--- src/rtl/mem_port_arbiter.sv ---
// Two-requester round-robin arbiter for one byte-enabled RAM port.
// Ports: CLK/RST, req0_*/req1_* valid-ready request channels with lock,
// rsp0_*/rsp1_* 1-cycle read responses, mem_* RAM port drive, mem_q data.
module mem_port_arbiter #(
  parameter int DWIDTH = 32,
  parameter int AWIDTH = 12
) (
  input  logic                  CLK,
  input  logic                  RST,
  input  logic                  req0_valid,
  output logic                  req0_ready,
  input  logic [AWIDTH-1:0]     req0_addr,
  input  logic [DWIDTH-1:0]     req0_wdata,
  input  logic [DWIDTH/8-1:0]   req0_wbe,
  input  logic                  req0_lock,
  output logic                  rsp0_valid,
  output logic [DWIDTH-1:0]     rsp0_rdata,
  input  logic                  req1_valid,
  output logic                  req1_ready,
  input  logic [AWIDTH-1:0]     req1_addr,
  input  logic [DWIDTH-1:0]     req1_wdata,
  input  logic [DWIDTH/8-1:0]   req1_wbe,
  input  logic                  req1_lock,
  output logic                  rsp1_valid,
  output logic [DWIDTH-1:0]     rsp1_rdata,
  output logic                  mem_en,
  output logic [AWIDTH-1:0]     mem_addr,
  output logic [DWIDTH-1:0]     mem_d,
  output logic [DWIDTH/8-1:0]   mem_wbe,
  input  logic [DWIDTH-1:0]     mem_q
);

  logic       last_q, last_d;
  logic [1:0] lock_q, lock_d;
  logic       pend_q, pend_d;
  logic       sel_q, sel_d;

  logic gnt0, gnt1, any_gnt;

  // Grant is gated by RST so ready/mem_en drop the
  // instant reset asserts, not at the next edge.
  always_comb begin
    gnt0 = 1'b0;
    gnt1 = 1'b0;
    if (!RST) begin
      if (lock_q[0] && req0_valid) begin
        gnt0 = 1'b1;
      end else if (lock_q[1] && req1_valid) begin
        gnt1 = 1'b1;
      end else if (req0_valid && !req1_valid) begin
        gnt0 = 1'b1;
      end else if (req1_valid && !req0_valid) begin
        gnt1 = 1'b1;
      end else if (req0_valid && req1_valid) begin
        if (last_q) gnt0 = 1'b1;
        else        gnt1 = 1'b1;
      end
    end
  end

  assign any_gnt = gnt0 | gnt1;

  // Without a grant the owner must have dropped valid,
  // so clearing lock_own there covers the release case.
  always_comb begin
    last_d = last_q;
    sel_d  = sel_q;
    pend_d = any_gnt;
    lock_d = 2'b00;
    if (any_gnt) begin
      last_d = gnt1;
      sel_d  = gnt1;
    end
    if (gnt0 && req0_lock) lock_d = 2'b01;
    if (gnt1 && req1_lock) lock_d = 2'b10;
  end

  always_ff @(posedge CLK or posedge RST) begin
    if (RST) begin
      last_q <= 1'b1;
      lock_q <= 2'b00;
      pend_q <= 1'b0;
      sel_q  <= 1'b0;
    end else begin
      last_q <= last_d;
      lock_q <= lock_d;
      pend_q <= pend_d;
      sel_q  <= sel_d;
    end
  end

  always_comb begin
    req0_ready = gnt0;
    req1_ready = gnt1;
    mem_en     = any_gnt;
    mem_addr   = gnt1 ? req1_addr  : req0_addr;
    mem_d      = gnt1 ? req1_wdata : req0_wdata;
    mem_wbe    = '0;
    if (gnt0) mem_wbe = req0_wbe;
    if (gnt1) mem_wbe = req1_wbe;
    rsp0_valid = pend_q & ~sel_q;
    rsp1_valid = pend_q & sel_q;
    rsp0_rdata = mem_q;
    rsp1_rdata = mem_q;
  end

endmodule

--- config.mk ---
export PLATFORM = asap7
export DESIGN_NAME = mem_port_arbiter
export DESIGN_NICKNAME = d
export VERILOG_FILES = /design/src/rtl/mem_port_arbiter.sv
export SDC_FILE = /design/constraint.sdc
export NUM_CORES = 1
export LEC_CHECK = 0
export CAP_MARGIN = 20
export CORE_AREA = 1 1 7.7 7.9
export CORNER = TC
export DETAILED_ROUTE_END_ITERATION = 16
export DIE_AREA = 0 0 8.7 8.9
export DONT_BUFFER_PORTS = 1
export PLACE_DENSITY = 0.65
export SLEW_MARGIN = 15
export SYNTH_ARGS = -nofsm -noshare
export SYNTH_HDL_FRONTEND = slang
export SYNTH_SLANG_ARGS = --single-unit
--- constraint.sdc ---
# times in ps, capacitances in fF
create_clock -name CLK -period 350 [get_ports CLK]
set_input_delay 70 -clock CLK [delete_from_list [all_inputs] [get_ports CLK]]
set_output_delay 70 -clock CLK [all_outputs]
set_load 1 [all_outputs]
==> key figures, run 1 <==
Route
  – Vias per Instance: 8.97
  – DR iter-0 viols: 27
  – ANT nets after route: 0
  – Vias post-DR: 1,632
  – DRT Wirelength: between 500 and 600 um
  – First-pass DRT Iterations: 4
  – Drt drc: 0
  – Drt wl/cell: 3.01 um

Worst setup path
  – Crit path DAT: 260 ps
  – Worst setup SP type: flop
  – Worst Path Required: 280 ps
  – Crit path kind: flop to primary output
  – Worst r2r src: last_q
  – CP Capture Type: primary output
  – Critical path fanouts, max: 46
  – Critical Path Source: last_q

Floorplan
  – Core area: 44.8 um^2
  – I/O pin cnt: about 250
  – Initial Util: 0.453
  – DIE WIDTH: 8.70 um
  – Die Height: 8.90 um
  – Row cnt: 25
  – Die area: 77.4 um^2

Cells and area
  – Nets: about 270
  – Share of layout cells above drive strength 1: 0.758
  – N_diodes: 0
  – Final-layout fill cell count: 220
  – Layout Utilization: 0.366
  – Layout area overhead: -19.1%

CTS
  – Worst-path clk slew: 12 ps
  – PostCTS Resize Cnt: 0
  – CTS tree: built
  – CTS Root Cell: BUFx2
  – Worst skew pair latency: ~35 ps
  – Hold Buf Count CTS: 0
  – Max H-tree Level: 1
  – Setup bufs post-CTS: 0
  – Clock Path Buffers: 2
  – Clk sinks: 5
  – Num CTS Buffers: 3

Pwr
  – Total power: 91.8 uW
  – Leak: 0.0142 uW
  – VDD IR max: 0.589 mV
  – Pwr dens: roughly 5600 nW/um^2

Yosys
  – Yosys top cell by area: BUFx2
  – Synth area leaders: BUFx2, OA211x2, AO21x2
  – Post-synth top cells: BUFx2, OA211x2, AO21x2
  – Simple-Gate Fraction of Synth Area: 0.0287
  – Prevailing post-synth register cell: DFFASRHQNx1
  – Yosys warning count: 1
  – Post-synthesis sequential area ratio: 0.0934
  – Number of distinct library cells after synthesis: 20
  – Area share of the largest cell type after synthesis: 0.259
  – Synth Cell Area: approximately 20 um^2
  – Mapped Cells: 197
  – Xor/xnor share of the synthesized area: 0
  – Post-Syn Area per Cell: 0.103 um^2
  – Async SR Flop Fraction: 1.00
  – Top-count cell post-synth: BUFx2
  – Post-synthesis compound-gate area fraction: 0.524
  – Yosys reg bits: 5
  – Main combinational cell family by area after synthesis: compound AO/OA/AOI/OAI gates
  – Synthesized-area fraction occupied by adder cells: 0

Timing
  – Slew HR: 0.690
  – Slew Viols, Final: 0
  – Skew final: 1.47 ps
  – Final Critical Period: 330 ps
  – Least-Margin Pin Slew: 99.1 ps
  – Hold WS: around 18 ps
  – RSZ-0062 raised after global routing: no
  – Final worst slack: 20.4 ps
  – Fin. Hold Viols: 0
  – Max Freq: 3030 MHz
  – Number of setup violations in the final report: 0
  – Setup_tns: 0 ps
  – Final period utilization: 0.942

Outcome
  – Status: complete, no violations

Placement
  – Pre-CTS worst setup slack: 54.3 ps
  – RD Place Congestion: 0.568
  – Port bufs: 0
  – DPL Wire Length: 474 um

GRT
  – Largest net degree at the start of global routing: 47
  – First-pass GRT wire length: 764 um
  – Number of global-route vias before repair: 1,545
  – GRT overflow: 0
  – Global-route usage over all layers: 0.0764

Worst hold path
  – HP Class: input pin to async pin

Job
  – Maxcap violations: 0
==> registers in the layout, summed over array words and instances (netlist names) <==
| signal | count |
|---|---|
| last_q | 1 |
| lock_q | 2 |
| sel_q | 1 |
| pend_q | 1 |
==> final cells by class <==
| cell class | instances | area [um^2] | share of cell area |
|---|---|---|---|
| flip-flops and latches | 5 | 1.90 | 0.115 |
| well taps | 50 | 1.46 | 0.0888 |
| tie cells | 5 | 0.219 | 0.0133 |
| inverters | 5 | 0.292 | 0.0178 |
| repair buffers | 10 | 1.05 | 0.0639 |
| multi-input cells | 103 | 11.2 | 0.683 |
| clock buffers | 4 | 0.292 | 0.0178 |
==> metrics by stage <==
step                instances  area, um^2
floorplan                 201        20.5
global placement          178        16.1
detailed placement        178        16.1
CTS                       182        16.4
global route              182        16.4
finish                    182        16.4
==> critical path, stage by stage, from the launching register on <==
cell	delay [ps]
DFFASRHQNx1	63
OA21x2	39
OAI21x1	18
BUFx10	34
INVx5	18
AO22x2	30
==> cells in the final DEF (no fill, tap or decap), drive strengths merged <==
| cell | n |
|---|---|
| DFFASRHQN | 5 |
| AO22 | 4 |
| AOI211 | 1 |
| OR2 | 1 |
| OA211 | 44 |
| INV | 5 |
| AND2 | 4 |
| OAI21 | 3 |
| OA21 | 1 |
| AO21 | 44 |
| NOR2 | 1 |
| TIEHI | 5 |
| BUF | 14 |
==> routing by layer <==
metal	up-vias	wire, um	global-route usage
M3	234	185	0.118
M7	-	0	0
M1	512	-	-
M4	136	133	0.0703
M5	24	75	0.0652
M6	0	5	0.0111
M2	726	147	0.126
==> power by group <==
group / switching, uW / internal (uW)
Combinational: 29.6 / 27.0
Sequential: 1.65 / 15.5
Clock: 6.57 / 11.4
Total: 37.8 / 53.9
==> logic make-up after synthesis <==
family | after synthesis
buf+inv | 88
compound gates | 97
simple gates | 6
flops | 5
other cells | 1
==> worst paths after layout <==
kind / end / slack [ps] / cells after the start
setup / recovery: mem_wbe[1] / 20 / 5
hold / removal: lock_q[0] / 18 / 1
setup reg to reg: pend_q / 116 / 5
hold reg to reg: last_q / 56 / 1
max in group asynchronous: last_q / 306 / 1
min in group CLK: lock_q[1] / 38 / 1
Note: power is estimated with default switching activity, not from simulation.
==> run 2, diff against run 1 <==
- ABC_AREA: default -> 1
- CAP_MARGIN: 20 -> 25
- CORE_AREA: 1 1 7.7 7.9 -> default
- CORE_MARGIN: default -> 1
- CORE_UTILIZATION: default -> 60
- DIE_AREA: 0 0 8.7 8.9 -> default
- PLACE_DENSITY: 0.65 -> 0.8
==> key figures, run 2 <==
Worst setup path
  – Worst reg2reg path depth: 6 (+1)
  – Worst setup SP type: flop
  – Critical path fanouts, max: 49 (+6.5%)
  – Critical Path Source: lock_q[0]
  – Crit path DAT: 278 ps (+18 ps)
  – Crit path kind: flop to primary output
  – Worst flop-to-flop path endpoint: pend_q
  – CP Capture Type: primary output
  – CP endpoint: mem_wbe[0]
  – R2R setup slack: 115 ps (about the same)
  – Worst r2r src: last_q
  – Worst Path Required: 280 ps (about the same)

Route
  – Routed length on M2: 134 um (-8.8%)
  – Vias per Instance: 7.32 (-18%)
  – Vias post-DR: 1,690 (+3.6%)
  – M4 WL: 104 um (-22%)
  – M3 routed WL: 212 um (+15%)
  – Drt drc: 0 (unchanged)
  – ANT nets after route: 0 (unchanged)
  – DRT Wirelength: 549 um (+0.18%)
  – Drt wl/cell: 2.38 um (-21%)
  – First-pass DRT Iterations: 2 (-2)
  – DR iter-0 viols: 26 (-3.7%)
  – Top sig layer: M6

Timing
  – RSZ-0062 raised after global routing: no
  – Slew Viols, Final: 0 (unchanged)
  – Least-Margin Pin Slew: 148 ps (+48.7 ps)
  – Final Critical Period: 348 ps (+18.3 ps)
  – Number of setup violations in the final report: 0 (unchanged)
  – Max Freq: 2870 MHz (-5.3%)
  – Hold WS: 16.8 ps (-0.857 ps)
  – Skew final: 1.36 ps (-0.112 ps)
  – Final period utilization: 0.994 (+0.0524)
  – Setup_tns: 0 ps (unchanged)
  – Slew HR: 0.538 (-0.152)
  – Fin. Hold Viols: 0 (unchanged)

Pwr
  – Pwr dens: 4660 nW/um^2 (-17%)
  – VDD IR max: 1.43 mV (+140%)
  – Total power: 102 uW (+12%)
  – Leak: 0.0143 uW (+0.53%)

Yosys
  – Top-count cell post-synth: BUFx2
  – Area share of the largest cell type after synthesis: 0.293 (+0.0342)
  – Async SR Flop Fraction: 1.00 (unchanged)
  – Yosys reg bits: 5 (unchanged)
  – Post-Syn Area per Cell: 0.105 um^2 (+2.1%)
  – Synth Cell Area: 26.3 um^2 (+30%)
  – Post-synthesis sequential area ratio: 0.0721 (-0.0213)
  – Yosys top cell by area: NAND3x1
  – Synth area leaders: NAND3x1, OAI21x1, BUFx2
  – Number of distinct library cells after synthesis: 21 (+5.0%)
  – Yosys warning count: 1 (unchanged)
  – Post-synth top cells: BUFx2, INVx1, OAI21x1
  – Mapped Cells: 250 (+27%)
  – Prevailing post-synth register cell: DFFASRHQNx1

Floorplan
  – Die Height: 8.62 um (-3.2%)
  – I/O pin cnt: 251 (unchanged)
  – Core area: 42.7 um^2 (-4.8%)
  – Initial Util: 0.616 (+0.163)
  – Row cnt: 24 (-4.0%)
  – DIE WIDTH: 8.62 um (-0.93%)
  – Die area: 74.3 um^2 (-4.1%)

Cells and area
  – Share of layout cells above drive strength 1: 0.0820 (-0.676)
  – Commonest non-fill, non-tap cells in the layout: INVx1, OAI21x1, NAND3x1
  – Largest register FFs: 2 (unchanged)
  – Layout Utilization: 0.514 (+0.148)
  – Layout area overhead: -16.5%
  – Nets: 318 (+19%)
  – Largest register by flop count: lock_q
  – Most common cell after layout, fill and taps aside: INVx1
  – Non-Filler Instances: 231 (+27%)
  – Final-layout fill cell count: 210 (-4.5%)
  – N_diodes: 0 (unchanged)

Placement
  – Placed Cells incl. Taps: 227 (+28%)
  – DPL Wire Length: 485 um (+2.2%)
  – Port bufs: 0 (unchanged)
  – RD Place Congestion: 0.548 (-3.6%)

CTS
  – Setup bufs post-CTS: 0 (unchanged)
  – Clk sinks: 5 (unchanged)
  – PostCTS Resize Cnt: 0 (unchanged)
  – CTS tree: built
  – Clock Path Buffers: 2 (unchanged)
  – Max H-tree Level: 1 (unchanged)
  – Hold Buf Count CTS: 0 (unchanged)
  – Num CTS Buffers: 3 (unchanged)
  – Worst skew pair latency: 35 ps (about the same)
  – CTS Root Cell: BUFx2
  – Worst-path clk slew: 12 ps (about the same)

GRT
  – Global-route usage over all layers: 0.0861 (+0.00966)
  – First-pass GRT wire length: 844 um (+10%)
  – Largest net degree at the start of global routing: 50 (+6.4%)
  – Number of global-route vias before repair: 1,697 (+9.8%)
  – GRT overflow: 0 (unchanged)

Worst hold path
  – HP Class: input pin to async pin

Job
  – Maxcap violations: 0 (unchanged)

Outcome
  – Status: complete, no violations
==> run 2: cell count changes after synthesis, sizes merged, moves of 2 or more <==
cell | previous run | this run
NAND3 | 0 | 49
AO22 | 4 | 0
NAND2 | 0 | 3
AND2 | 4 | 1
AO21 | 44 | 0
AOI21 | 0 | 2
OAI21 | 3 | 51
INV | 5 | 55
OA211 | 44 | 0
NOR2 | 1 | 4
BUF | 83 | 78
==> run 2: worst min-delay path by stage <==
stage	startpoint	end	depth (start not counted)
floorplan	RST	lock_q[0]	1
global placement	RST	lock_q[0]	1
detailed placement	RST	lock_q[0]	1
CTS	RST	pend_q	1
global route	RST	lock_q[0]	1
finish	RST	sel_q	1
==> run 2: cell families (layout without fill, tap and decap cells) <==
logic type,Yosys count,after routing,share of synthesized area
AND/OR/NAND/NOR,58,58,0.341
AO/OA/AOI/OAI,53,53,0.235
other,1,5,0.00166
buffers and inverters,133,62,0.351
flip-flops,5,5,0.0721
==> run 2: stage by stage <==
stage | area [um^2] | setup slack [ps]
after floorplan | 26.5 | 79.7
after global placement | 21.7 | 66.2
after detailed placement | 21.7 | 63.1
after CTS | 22.0 | 23.6
after global routing | 22.0 | 13.2
final | 22.0 | 2.07
==> run 2: worst max-delay path, cell delays in order (launching register included) <==
cell and delay [ps]:
DFFASRHQNx1 65, NOR2x1 22, NOR2x2 17, BUFx10 34
NAND3x1 43, OAI21x1 19
==> run 2: final cells by class <==
type                    instances  area, um^2  area share
tie cells                       5       0.219     0.00996
flip-flops and latches          5        1.90      0.0863
clock buffers                   4       0.292      0.0133
repair buffers                  3       0.496      0.0226
multi-input cells             111        15.1       0.689
well taps                      48        1.40      0.0637
inverters                      55        2.52       0.115
==> run 2: routing by layer <==
layer | GRT usage | vias up
M7 | 0 | -
M6 | 0.0150 | 0
M5 | 0.0735 | 35
M4 | 0.0697 | 149
M3 | 0.144 | 203
M2 | 0.137 | 725
M1 | - | 578
==> run 2: power breakdown <==
group          leakage, uW  switching [uW]  internal [uW]
Sequential        0.000829            2.34           16.1
Clock             0.000273            6.75           11.4
Combinational       0.0132            46.2           19.4
